### config.mk
export PLATFORM = ihp-sg13g2
export DESIGN_NAME = if_stage
export DESIGN_NICKNAME = d
export VERILOG_FILES = /design/src/rtl/if_stage.sv
export SDC_FILE = /design/constraint.sdc
export NUM_CORES = 1
export LEC_CHECK = 0
export ABC_AREA = 1
export ABC_CLOCK_PERIOD_IN_PS = 11220
export BUFFER_PORTS_ARGS = -buffer_cell sg13g2_buf_2
export CAP_MARGIN = 20
export CORE_MARGIN = 22
export CORE_UTILIZATION = 55
export CTS_BUF_LIST = sg13g2_buf_2
export DETAILED_ROUTE_END_ITERATION = 6
export PLACE_DENSITY = 0.79
export SETUP_SLACK_MARGIN = 0.2
export SLEW_MARGIN = 10
export SYNTH_ARGS = -nofsm -noshare
export SYNTH_HDL_FRONTEND = slang
export SYNTH_SLANG_ARGS = --single-unit
export TNS_END_PERCENT = 30
### constraint.sdc
create_clock -name clk -period 11.22 [get_ports clk]
set_input_delay 0.561 -clock clk [delete_from_list [all_inputs] [get_ports clk]]
set_output_delay 0.561 -clock clk [all_outputs]
set_load 0.005 [all_outputs]
### src/rtl/if_stage.sv
// -----------------------------------------------------------------------------
// if_stage -- instruction-fetch stage of the five-stage RV64I core.
//
// Owns the PC and keeps at most one fetch in flight on a req/ack instruction
// memory port. A returned word is registered with its PC for id_stage. When
// decode stalls, one extra word is parked in a skid slot. Branch/jump
// redirects from execute discard every wrong-path fetch. A request that is
// already in flight is never aborted or re-addressed: its data is dropped.
//
// Ports:
//   clk             core clock, rising edge
//   rst             asynchronous active-high reset
//   stall           decode cannot accept; output held while inst_valid & stall
//   redirect_valid  taken branch/jump resolved this cycle
//   redirect_pc     redirect target (bits [1:0] ignored)
//   imem_req        fetch request, held until imem_ack
//   imem_addr       fetch address, stable while the request is pending
//   imem_ack        read complete (may be combinational with imem_req)
//   imem_rdata      instruction word, valid with imem_ack
//   inst_valid      inst/inst_addr hold a valid instruction
//   inst            instruction to id_stage
//   inst_addr       PC of inst
// -----------------------------------------------------------------------------
module if_stage #(
  parameter logic [63:0] RESET_PC = 64'h0000_0000_8000_0000
) (
  input  logic        clk,
  input  logic        rst,
  input  logic        stall,
  input  logic        redirect_valid,
  input  logic [63:0] redirect_pc,
  output logic        imem_req,
  output logic [63:0] imem_addr,
  input  logic        imem_ack,
  input  logic [31:0] imem_rdata,
  output logic        inst_valid,
  output logic [31:0] inst,
  output logic [63:0] inst_addr
);

  typedef enum logic [1:0] {
    S_IDLE = 2'd0,
    S_REQ  = 2'd1,
    S_DROP = 2'd2,
    S_FULL = 2'd3
  } state_t;

  state_t      state_r,      state_n;
  logic [63:0] pc_r,         pc_n;
  logic [63:0] pc_old_r,     pc_old_n;
  logic [31:0] skid_inst_r,  skid_inst_n;
  logic [63:0] skid_addr_r,  skid_addr_n;
  logic        inst_valid_r, inst_valid_n;
  logic [31:0] inst_r,       inst_n;
  logic [63:0] inst_addr_r,  inst_addr_n;

  logic        can_accept_s;
  logic [63:0] pc_inc_s;

  assign can_accept_s = ~inst_valid_r | ~stall;
  // Modular 64-bit increment: ...FFFC + 4 wraps to 0.
  assign pc_inc_s     = pc_r + 64'd4;

  // Memory port is decoded from registered state only, so there is no
  // combinational path from imem_ack, stall or redirect_valid.
  assign imem_req   = (state_r == S_REQ) || (state_r == S_DROP);
  assign imem_addr  = (state_r == S_DROP) ? pc_old_r : pc_r;
  assign inst_valid = inst_valid_r;
  assign inst       = inst_r;
  assign inst_addr  = inst_addr_r;

  // Next-state and datapath update for the fetch FSM.
  always_comb begin
    state_n     = state_r;
    pc_n        = pc_r;
    pc_old_n    = pc_old_r;
    skid_inst_n = skid_inst_r;
    skid_addr_n = skid_addr_r;
    inst_n      = inst_r;
    inst_addr_n = inst_addr_r;
    // A consumed (or empty) output goes invalid unless refilled below.
    if (can_accept_s) begin
      inst_valid_n = 1'b0;
    end else begin
      inst_valid_n = inst_valid_r;
    end

    if (redirect_valid) begin
      // Redirect wins over everything, including stall.
      pc_n         = {redirect_pc[63:2], 2'b00};
      inst_valid_n = 1'b0;
      skid_inst_n  = 32'd0;
      skid_addr_n  = 64'd0;
      case (state_r)
        S_IDLE: state_n = S_REQ;
        S_REQ: begin
          if (imem_ack) begin
            state_n = S_REQ;
          end else begin
            // Request still in flight: remember its address and drain it.
            state_n  = S_DROP;
            pc_old_n = pc_r;
          end
        end
        S_DROP: begin
          if (imem_ack) begin
            state_n = S_REQ;
          end else begin
            state_n = S_DROP;
          end
        end
        S_FULL:  state_n = S_REQ;
        default: state_n = S_IDLE;
      endcase
    end else begin
      case (state_r)
        S_IDLE: state_n = S_REQ;
        S_REQ: begin
          if (imem_ack) begin
            pc_n = pc_inc_s;
            if (can_accept_s) begin
              inst_valid_n = 1'b1;
              inst_n       = imem_rdata;
              inst_addr_n  = pc_r;
              state_n      = S_REQ;
            end else begin
              skid_inst_n = imem_rdata;
              skid_addr_n = pc_r;
              state_n     = S_FULL;
            end
          end else begin
            state_n = S_REQ;
          end
        end
        S_DROP: begin
          if (imem_ack) begin
            state_n = S_REQ;
          end else begin
            state_n = S_DROP;
          end
        end
        S_FULL: begin
          if (!stall) begin
            inst_valid_n = 1'b1;
            inst_n       = skid_inst_r;
            inst_addr_n  = skid_addr_r;
            state_n      = S_REQ;
          end else begin
            state_n = S_FULL;
          end
        end
        default: state_n = S_IDLE;
      endcase
    end
  end

  // State and datapath registers with asynchronous reset.
  always_ff @(posedge clk or posedge rst) begin
    if (rst) begin
      state_r      <= S_IDLE;
      pc_r         <= RESET_PC;
      pc_old_r     <= 64'd0;
      skid_inst_r  <= 32'd0;
      skid_addr_r  <= 64'd0;
      inst_valid_r <= 1'b0;
      inst_r       <= 32'd0;
      inst_addr_r  <= 64'd0;
    end else begin
      state_r      <= state_n;
      pc_r         <= pc_n;
      pc_old_r     <= pc_old_n;
      skid_inst_r  <= skid_inst_n;
      skid_addr_r  <= skid_addr_n;
      inst_valid_r <= inst_valid_n;
      inst_r       <= inst_n;
      inst_addr_r  <= inst_addr_n;
    end
  end

endmodule

==> metrics.txt, run 1 <==
DIE AREA=between 70000 and 80000 sq um; hold path start=imem_rdata[24]; IO Port Bufs=about 260; Clk pwr share=0.152; Area contributors post-synth=dfrbpq_1 55%, o21ai_1 8.6%, nand2_1 7.1%, a21oi_1 5.9%, nor2_1 5.5%; hold endpoint=skid_inst_r[24]; DR WL/cell=27.6 um; status=finished, violations left; Hold Crit Depth=3; layout cell share with drive strength beyond 1=0.163; most common cell after layout, fill and taps aside=buf_2; sequential power share=0.655; combinational share of power=0.193; DR iter-0 viols=about 730; final wirelength=64.0 mm; Psw=0.725 mW; # IOs=263; via count=approximately 14000; Int Power=2.30 mW; core area=around 51000 sq um; Worst Path Buf+Inv=1; DRT antenna net count=0; antenna violations before repair=0; Die W=271 um; r2r startpoint=pc_r[5]; Period minus WS final=3.24 ns; RSZ-0062 raised after global routing=no; Synth Warn #=1; CP top delay family=simple AND/OR/NAND/NOR gates; CTS tree=done; sequential area share after synthesis=0.548; Slew @ Worst Pin=between 0.6 and 0.7 ns; Initial Util=0.561; arrival time worst endpoint=3.59 ns; setup TNS=0 ns; reg2reg path depth=14; vias per cell=roughly 6.2; post-placement setup slack=roughly 8 ns; setup ws final=between 7 and 8 ns; worst skew pair latency=0.51 ns; Worst path slowest cell=nand4_1; largest net degree at the start of global routing=17; Mapped Cells=approximately 1800; Synth area leader=dfrbpq_1; DP Cell Count=around 2200; Switching Share=0.240; fmax=approximately 310 MHz; Setup Fix Bufs, Post-CTS=0; peak supply drop=between 2 and 2.5 mV; period utilization=0.289; Num CTS Buffers=90; post-synth cell types=27; failing checks=fanout limit; R2R setup slack=between 7 and 8 ns; grt total ovfl=0; Max Clock Skew=0.0390 ns; CTS clk-pin slew, worst paths=approximately 0.06 ns; CTS Root Buffer Type=buf_2; total power draw=3.03 mW; Hold Buf Count CTS=0; PwrDens=~93 nW/um^2; complex-gate fraction of the synthesized area=0.170; Total GRT Usage=0.112; htree depth=4; Net count, final=2391; vias in the first global route=about 14000; DRC Markers=0; routability cong.=~0.54; Die Height=271 um; XOR/XNOR share of the synthesized area=0.00461; Req. time, crit path=around 12 ns; Leak Pwr=1290 nW; drt pass-1 iters=5; largest family of logic cells by synthesized area=simple AND/OR/NAND/NOR gates; worst hold path type=in2reg; worst-path fanout max=8; final slew viol count=0; CP Class=reg2reg; # rows=59; multiplexer area fraction after synthesis=0.0179; area share of the leading cell type in the synthesized netlist=0.548; Tap Cells=0; DP HPWL=between 50 and 60 mm; commonest cells after routing, fill and taps aside=355 x buf_2, 317 x dfrbpq_1, 279 x nand2_1, 270 x o21ai_1, 224 x buf_1; worst setup path startpoint=pc_r[5]; CP Capture Type=flop; # diodes=0; Finished Layout Cells=between 2000 and 2500; crit-path most repeated cell=nor3_2; post-synthesis register bit count=317; post-CTS sizing=0; CP max stage delay=0.42 ns; max-fanout violation count=1; Mapped Area=~28000 sq um; simple-gate share of the synthesized area=0.196; crit path cell chain=inv_2, nor3_2, nand4_1, nor3_2, nand4_1, nor3_2, nand4_1, nor3_2, nand4_1, nor3_2, nand2_2, nor2_1, nand2_1, a21oi_1; Area Growth Syn to Fin=14.3%; slew margin rel.=0.759; clk sinks=~320; Clock Tree Buf Depth=3; startpoint types=flop; global-route wire length before repair=slightly below 100 mm; # setup viols final=0; mean post-synth cell area=roughly 15 sq um; hold_ws=~0.26 ns; max cap viols=0; Critical R2R Capture=pc_r[60]; final hold violation count=0
-- tightest hold or removal path, delay by kind of cell --
kind | cells | cell delay [ns]
AOI/OAI and AO/OA | 1 | 0.04
buffers and inverters | 1 | 0.06
and+or+nand+nor | 1 | 0.04
-- stage by stage --
step	area, sq um	util
floorplan	28400	-
global placement	31400	0.621
detailed placement	31400	0.621
CTS	32400	0.642
global route	32400	0.642
finish	32400	0.642
-- power groups by stage --
stage | clock (mW) | combinational [mW] | sequential (mW)
6_report | 0.459 | 0.584 | 1.98
3_5_place_dp | 0 | 0.585 | 2.00
5_1_grt | 0.507 | 0.658 | 2.00
4_1_cts | 0.456 | 0.590 | 1.98
2_1_floorplan | 0 | 0.306 | 2.01
3_3_place_gp | 0 | 0.567 | 1.99
-- sequential cells by signal, summed over array words and instances, names as in the netlist --
register	flops
inst_addr	63
skid_addr_r	63
pc_old_r	62
pc_r	62
inst	32
skid_inst_r	32
state_r	2
inst_valid	1
-- synthesized netlist by cell type --
master    count
nor2_2        3
inv_2         2
xnor2_1       9
nand3b_1      4
o21ai_1     270
nor4_1       16
nor2b_1      12
nand3_1      81
buf_4         1
dfrbpq_1    317
nor3_1       50
nand2_2       6
inv_1       149
tielo         1
nor3_2        6
nand4_1      13
nand2_1     279
mux2_1       28
nor4_2        1
a221oi_1     11
a21oi_1     183
a22oi_1      30
buf_1       131
a21o_1       18
nand2b_1      5
and2_1        7
nor2_1      214
-- cell families (layout without fill, tap and decap cells) --
logic type      Yosys count  after routing
flops                   317            317
compound gates          512            512
mux                      28             28
xor+xnor                  9              9
buf+inv                 283            759
simple gates            697            697
other cells               1              2
-- worst max-delay path by stage --
stage          endpoint  slack [ns]  cells after the start
2_1_floorplan   inst[0]        5.11                      1
3_3_place_gp   pc_r[62]        8.19                     15
3_5_place_dp   pc_r[58]        8.09                     15
4_1_cts        pc_r[60]        8.06                     14
5_1_grt        pc_r[58]        7.71                     15
6_report       pc_r[60]        7.98                     14
-- metal layers --
layer / wire (um) / global-route usage / vias to the layer above
Metal1: - / - / 7341
Metal3: 27800 / 0.173 / 350
Metal2: 34200 / 0.285 / 6785
Metal5: 21 / 0 / -
Metal4: 1990 / 0.00183 / 6
-- final cells by class --
class                   instances  area (sq um)
fillers                      2621         18100
clock buffers                  97           880
inverters                     151           826
clock inverters                29           167
multi-input cells            1246         11000
tie cells                       2          14.5
flip-flops and latches        317         15500
repair buffers                482          3970
No activity file was read; power rests on OpenSTA's default activity.
==> inputs of run 2 (changes only) <==
ABC_CLOCK_PERIOD_IN_PS = 3100   (was 11220)
clock period = 3.1 ns   (was 11.22 ns; I/O delays follow)
==> metrics.txt, run 2 (same netlist as run 1, synthesis figures left out) <==
DRT antenna net count=0 (unchanged); R2R setup slack=0.49 ns (was 7.98 ns); crit-path most repeated cell=nor3_2 (unchanged); Total GRT Usage=0.119 (was 0.112); # setup viols final=0 (unchanged); Net count, final=2504 (was 2391); Clk pwr share=0.153 (was 0.152); Tap Cells=0 (unchanged); Metal4 wire len=3.56 mm (was 1.99 mm); final hold violation count=0 (unchanged); commonest cells after routing, fill and taps aside=361 x buf_2, 317 x dfrbpq_1, 279 x nand2_1, 270 x o21ai_1, 228 x buf_1 (was 355 x buf_2, 317 x dfrbpq_1, 279 x nand2_1, 270 x o21ai_1, 224 x buf_1); Clock Tree Buf Depth=3 (unchanged); combinational share of power=0.202 (was 0.193); Metal3 Wirelength=29.3 mm (was 27.8 mm); Die W=271 um (unchanged); period utilization=0.843 (was 0.289); CTS tree=done (unchanged); Worst path slowest cell=nand3_1 (was nand4_1); DP HPWL=50.7 mm (was 50.3 mm); Period minus WS final=2.61 ns (was 3.24 ns); CTS clk-pin slew, worst paths=0.06 ns (about the same); # rows=59 (unchanged); Area Growth Syn to Fin=20.7% (was 14.3%); grt total ovfl=0 (unchanged); htree depth=4 (unchanged); largest net degree at the start of global routing=17 (unchanged); DRC Markers=0 (unchanged); Psw=2.74 mW (was 0.725 mW); global-route wire length before repair=104 mm (was 98.2 mm); core area=50500 sq um (unchanged); DR WL/cell=28.0 um (was 27.6 um); RSZ-0062 raised after global routing=no (unchanged); Worst Path Buf+Inv=3 (was 1); sequential power share=0.646 (was 0.655); fmax=382 MHz (was 309 MHz); Num CTS Buffers=91 (was 90); Req. time, crit path=3.46 ns (was 11.57 ns); DP Area=31400 sq um (about the same); Final Cell Area=34200 sq um (was 32400 sq um); final slew viol count=0 (unchanged); startpoint types=flop (unchanged); CP max stage delay=0.25 ns (was 0.42 ns); Die Height=271 um (unchanged); Int Power=8.40 mW (was 2.30 mW); layout cell share with drive strength beyond 1=0.160 (was 0.163); clk sinks=317 (unchanged); drt pass-1 iters=5 (unchanged); Leak Pwr=1230 nW (was 1290 nW); DIE AREA=73500 sq um (unchanged); # diodes=0 (unchanged); worst skew pair latency=0.51 ns (about the same); CP Capture Type=flop (unchanged); failing checks=fanout limit (unchanged); Max Clock Skew=0.0440 ns (was 0.0390 ns); total power draw=11.1 mW (was 3.03 mW); fill count=2408 (was 2621); # IOs=263 (unchanged); CP top delay family=simple AND/OR/NAND/NOR gates (unchanged); routability cong.=0.540 (was 0.541); arrival time worst endpoint=2.97 ns (was 3.59 ns); max-fanout violation count=1 (unchanged); crit path cell chain=nand2_2, nor3_2, nand4_1, buf_2, nor3_2, nand4_1, buf_2, nor3_2, nand4_1, buf_2, nor3_2, nand3_1, nor2_2, nand2_2, nor2_2, nor3_1, nor2b_1, a21oi_1 (was inv_2, nor3_2, nand4_1, nor3_2, nand4_1, nor3_2, nand4_1, nor3_2, nand4_1, nor3_2, nand2_2, nor2_1, nand2_1, a21oi_1); wl on Metal2=35.5 mm (was 34.2 mm); vias per cell=6.25 (was 6.23); status=finished, violations left (unchanged); peak supply drop=4.64 mV (was 2.17 mV); worst hold path type=in2reg (unchanged); via count=15300 (was 14500); final wirelength=68.4 mm (was 64.0 mm); PwrDens=326 nW/um^2 (was 93.3 nW/um^2); Initial Util=0.561 (unchanged); slew margin rel.=0.814 (was 0.759); worst-path fanout max=8 (unchanged); Slew @ Worst Pin=0.467 ns (was 0.604 ns); CP Class=reg2reg (unchanged); antenna violations before repair=0 (unchanged); DR iter-0 viols=1006 (was 731); IO Port Bufs=258 (unchanged); CTS Root Buffer Type=buf_2 (unchanged); most common cell after layout, fill and taps aside=buf_2 (unchanged); Switching Share=0.246 (was 0.240); vias in the first global route=15100 (was 14300); max cap viols=0 (unchanged); setup TNS=0 ns (unchanged)
[run 2: worst register-to-register path, stage delays in order (launching register included)]
cell and delay (ns):
dfrbpq_1 0.22, nand2_2 0.10, nor3_2 0.13, nand4_1 0.14, buf_2 0.12, nor3_2 0.12
nand4_1 0.13, buf_2 0.12, nor3_2 0.08, nand4_1 0.11, buf_2 0.13, nor3_2 0.23
nand3_1 0.25, nor2_2 0.17, nand2_2 0.12, nor2_2 0.10, nor3_1 0.06, nor2b_1 0.06
a21oi_1 0.06
[run 2: per-stage QoR]
| stage | worst slack (ns) | cells | hold WS (ns) | util |
|---|---|---|---|---|
| after CTS | 0.237 | 2437 | 0.00139 | 0.676 |
| after detailed placement | 0.0202 | 2201 | 0.274 | 0.621 |
| final | 0.485 | 2443 | 0.203 | 0.677 |
| after global placement | 0.145 | 2201 | 0.274 | 0.621 |
| after global routing | 0.222 | 2443 | 0.111 | 0.677 |
| after floorplan | 0.888 | 1848 | 0.257 | - |
[run 2: cell type report]
| cell class | count | area (sq um) | share of cell area |
|---|---|---|---|
| sequential | 317 | 15500 | 0.454 |
| clock inverter | 36 | 207 | 0.00605 |
| timing repair buffer | 594 | 5710 | 0.167 |
| multi-input combinational | 1246 | 11000 | 0.323 |
| tie | 2 | 14.5 | 0.000424 |
| clock buffer | 97 | 880 | 0.0257 |
| inverter | 151 | 831 | 0.0243 |
[run 2: worst paths after layout]
| path | start | end | cells after the start |
|---|---|---|---|
| max | pc_r[3] | pc_r[46] | 18 |
| min in group asynchronous | rst | pc_old_r[62] | 3 |
| max reg2reg | pc_r[3] | pc_r[46] | 18 |
| min | imem_rdata[3] | skid_inst_r[3] | 4 |
| min reg2reg | skid_addr_r[1] | skid_addr_r[1] | 1 |
| max in group asynchronous | rst | pc_r[39] | 7 |
[run 2: power groups by stage]
stage / clock network [mW] / logic [mW] / registers [mW]
2_1_floorplan: 0 / 1.11 / 7.18
3_3_place_gp: 0 / 2.06 / 7.22
3_5_place_dp: 0 / 2.12 / 7.25
4_1_cts: 1.66 / 2.22 / 7.18
5_1_grt: 1.87 / 2.51 / 7.26
6_report: 1.70 / 2.25 / 7.20
[run 2: what timing repair did]
action                     4_1_cts  5_1_grt
pin swaps                        4        2
hold buffers                    99        1
hold endpoints to repair       130        1
gates resized for setup          0        2
setup endpoints to repair       15       21
setup buffers                    4        5
[run 2: routing by layer]
| layer | track usage | vias up | part of all wire |
|---|---|---|---|
| Metal2 | 0.300 | 7177 | 0.52 |
| Metal4 | 0.00868 | 0 | 0.052 |
| Metal3 | 0.182 | 528 | 0.43 |
| Metal1 | - | 7562 | - |
| Metal5 | 0 | - | 0 |
==> inputs of run 3 (changes only) <==
ABC_CLOCK_PERIOD_IN_PS = 2200   (was 3100)
CORE_UTILIZATION = 52   (was 55)
PLACE_DENSITY = 0.78   (was 0.79)
clock period = 2.2 ns   (was 3.1 ns; I/O delays follow)
==> metrics.txt, run 3 (same netlist as run 1, synthesis figures left out) <==
worst-path fanout max=2 (was 8); routability cong.=0.552 (was 0.540); most common cell after layout, fill and taps aside=buf_2 (unchanged); Final Util=0.657 (was 0.677); CTS Root Buffer Type=buf_2 (unchanged); vias in the first global route=15400 (was 15100); Period minus WS final=2.58 ns (was 2.61 ns); CTS clk-pin slew, worst paths=0.08 ns (was 0.06 ns); worst skew pair latency=0.53 ns (was 0.51 ns); core area=53800 sq um (was 50500 sq um); DRC Markers=0 (unchanged); commonest cells after routing, fill and taps aside=386 x buf_2, 313 x dfrbpq_1, 312 x buf_1, 271 x nand2_1, 270 x o21ai_1 (was 361 x buf_2, 317 x dfrbpq_1, 279 x nand2_1, 270 x o21ai_1, 228 x buf_1); crit-path most repeated cell=buf_1 (was nor3_2); Worst Path Buf+Inv=28 (was 3); Metal3 Wirelength=30.7 mm (was 29.3 mm); CP top delay family=buffers and inverters (was simple AND/OR/NAND/NOR gates); wl on Metal2=36.9 mm (was 35.5 mm); CP Capture Type=flop (unchanged); CP max stage delay=0.21 ns (was 0.25 ns); Clock Tree Buf Depth=3 (unchanged); Req. time, crit path=2.59 ns (was 3.46 ns); # diodes=0 (unchanged); Finished Layout Cells=2560 (was 2443); # IOs=263 (unchanged); Leak Pwr=1360 nW (was 1230 nW); period utilization=1.17 (was 0.843); largest net degree at the start of global routing=17 (unchanged); # setup viols final=34 (was 0); Worst path slowest cell=dfrbpq_2 (was nand3_1); PwrDens=447 nW/um^2 (was 326 nW/um^2); peak supply drop=20.5 mV (was 4.64 mV); Die Height=278 um (was 271 um); Area Growth Syn to Fin=24.7% (was 20.7%); hold_ws=0.183 ns (was 0.203 ns); post-placement setup slack=-0.229 ns (was 0.0202 ns); layout cell share with drive strength beyond 1=0.182 (was 0.160); final wirelength=71.4 mm (was 68.4 mm); Metal4 wire len=3.87 mm (was 3.56 mm); DP HPWL=51.9 mm (was 50.7 mm); arrival time worst endpoint=2.98 ns (was 2.97 ns); DIE AREA=77000 sq um (was 73500 sq um); setup ws final=-0.382 ns (was 0.485 ns); DR iter-0 viols=1029 (was 1006); grt total ovfl=0 (unchanged); failing checks=fanout limit, setup timing (was fanout limit); final slew viol count=0 (unchanged); via count=15800 (was 15300); status=finished, violations left (unchanged); IO Port Bufs=258 (unchanged); Max Clock Skew=0.0721 ns (was 0.0440 ns); DP Area=31700 sq um (was 31400 sq um); Net count, final=2615 (was 2504); max cap viols=0 (unchanged); global-route wire length before repair=107 mm (was 104 mm); slew margin rel.=0.839 (was 0.814); htree depth=4 (unchanged); DRT antenna net count=0 (unchanged); Final Cell Area=35400 sq um (was 34200 sq um); Initial Util=0.527 (was 0.561); startpoint types=flop (unchanged); max-fanout violation count=1 (unchanged); antenna violations before repair=0 (unchanged); clk sinks=317 (unchanged); final hold violation count=0 (unchanged); CP Class=reg2reg (unchanged); DR WL/cell=27.9 um (was 28.0 um); Slew @ Worst Pin=0.404 ns (was 0.467 ns); RSZ-0062 raised after global routing=yes (was no); Die W=278 um (was 271 um); DP Cell Count=2235 (was 2201); worst hold path type=in2reg (unchanged); Total GRT Usage=0.117 (was 0.119); CTS tree=done (unchanged); Num CTS Buffers=92 (was 91); # rows=61 (was 59); vias per cell=6.16 (was 6.25); fmax=387 MHz (was 382 MHz); drt pass-1 iters=5 (unchanged); Tap Cells=0 (unchanged)
[run 3: cell count changes in the layout (fill, tap and decap cells not counted), sizes merged]
cell,previous run,this run
dlygate4sd3,100,99
inv,187,194
buf,591,702
[run 3: cell type report]
type                    count  area (sq um)
clock buffers              97           880
clock inverters            43           245
fillers                  2644         18400
inverters                 151           838
multi-input cells        1246         11300
flip-flops and latches    317         15500
tie cells                   2          14.5
repair buffers            704          6590
[run 3: path summary, 6_finish.rpt]
check	startpoint	end	slack, ns	cells past startpoint
setup / recovery	pc_r[4]	pc_r[8]	-0.38	32
hold / removal	imem_rdata[5]	skid_inst_r[5]	0.18	4
setup reg to reg	pc_r[4]	pc_r[8]	-0.38	32
hold reg to reg	skid_addr_r[1]	skid_addr_r[1]	0.29	1
max in group asynchronous	rst	inst[7]	1.18	7
min in group asynchronous	rst	inst_addr[50]	0.41	4
[run 3: timing repair]
item | CTS | global route
hold buffers | 98 | 1
endpoints found under the setup margin | 35 | 71
gates resized for setup | 24 | 50
pin swaps | 27 | 25
endpoints found under the hold margin | 129 | 4
setup buffers | 57 | 29
[run 3: per-layer routing]
layer   global-route usage  vias up  part of all wire
Metal1                   -     7804                 -
Metal2               0.297     7430              0.52
Metal3               0.178      535              0.43
Metal4             0.00757        2             0.054
Metal5                   0        -          0.000084
[run 3: report_power, final]
part / internal (mW) / total [mW] / switching, mW
Combinational: 1.38 / 3.24 / 1.86
Clock: 0.926 / 2.44 / 1.51
Sequential: 9.58 / 10.1 / 0.560
Total: 11.9 / 15.8 / 3.93
[run 3: stage by stage]
stage | TNS [ns] | total power, mW
4_1_cts | -1.86 | 15.7
3_5_place_dp | -3.81 | 13.3
3_3_place_gp | -1.12 | 13.2
5_1_grt | -10.01 | 16.5
6_report | -5.19 | 15.8
2_1_floorplan | -0.0302 | 11.7
[run 3: worst reg2reg max path: cells and delay by family, from the launching register on]
family | cells | stage delay [ns]
AOI/OAI and AO/OA | 2 | 0.16
and+or+nand+nor | 2 | 0.20
buffers and inverters | 28 | 1.87
DFF | 1 | 0.21
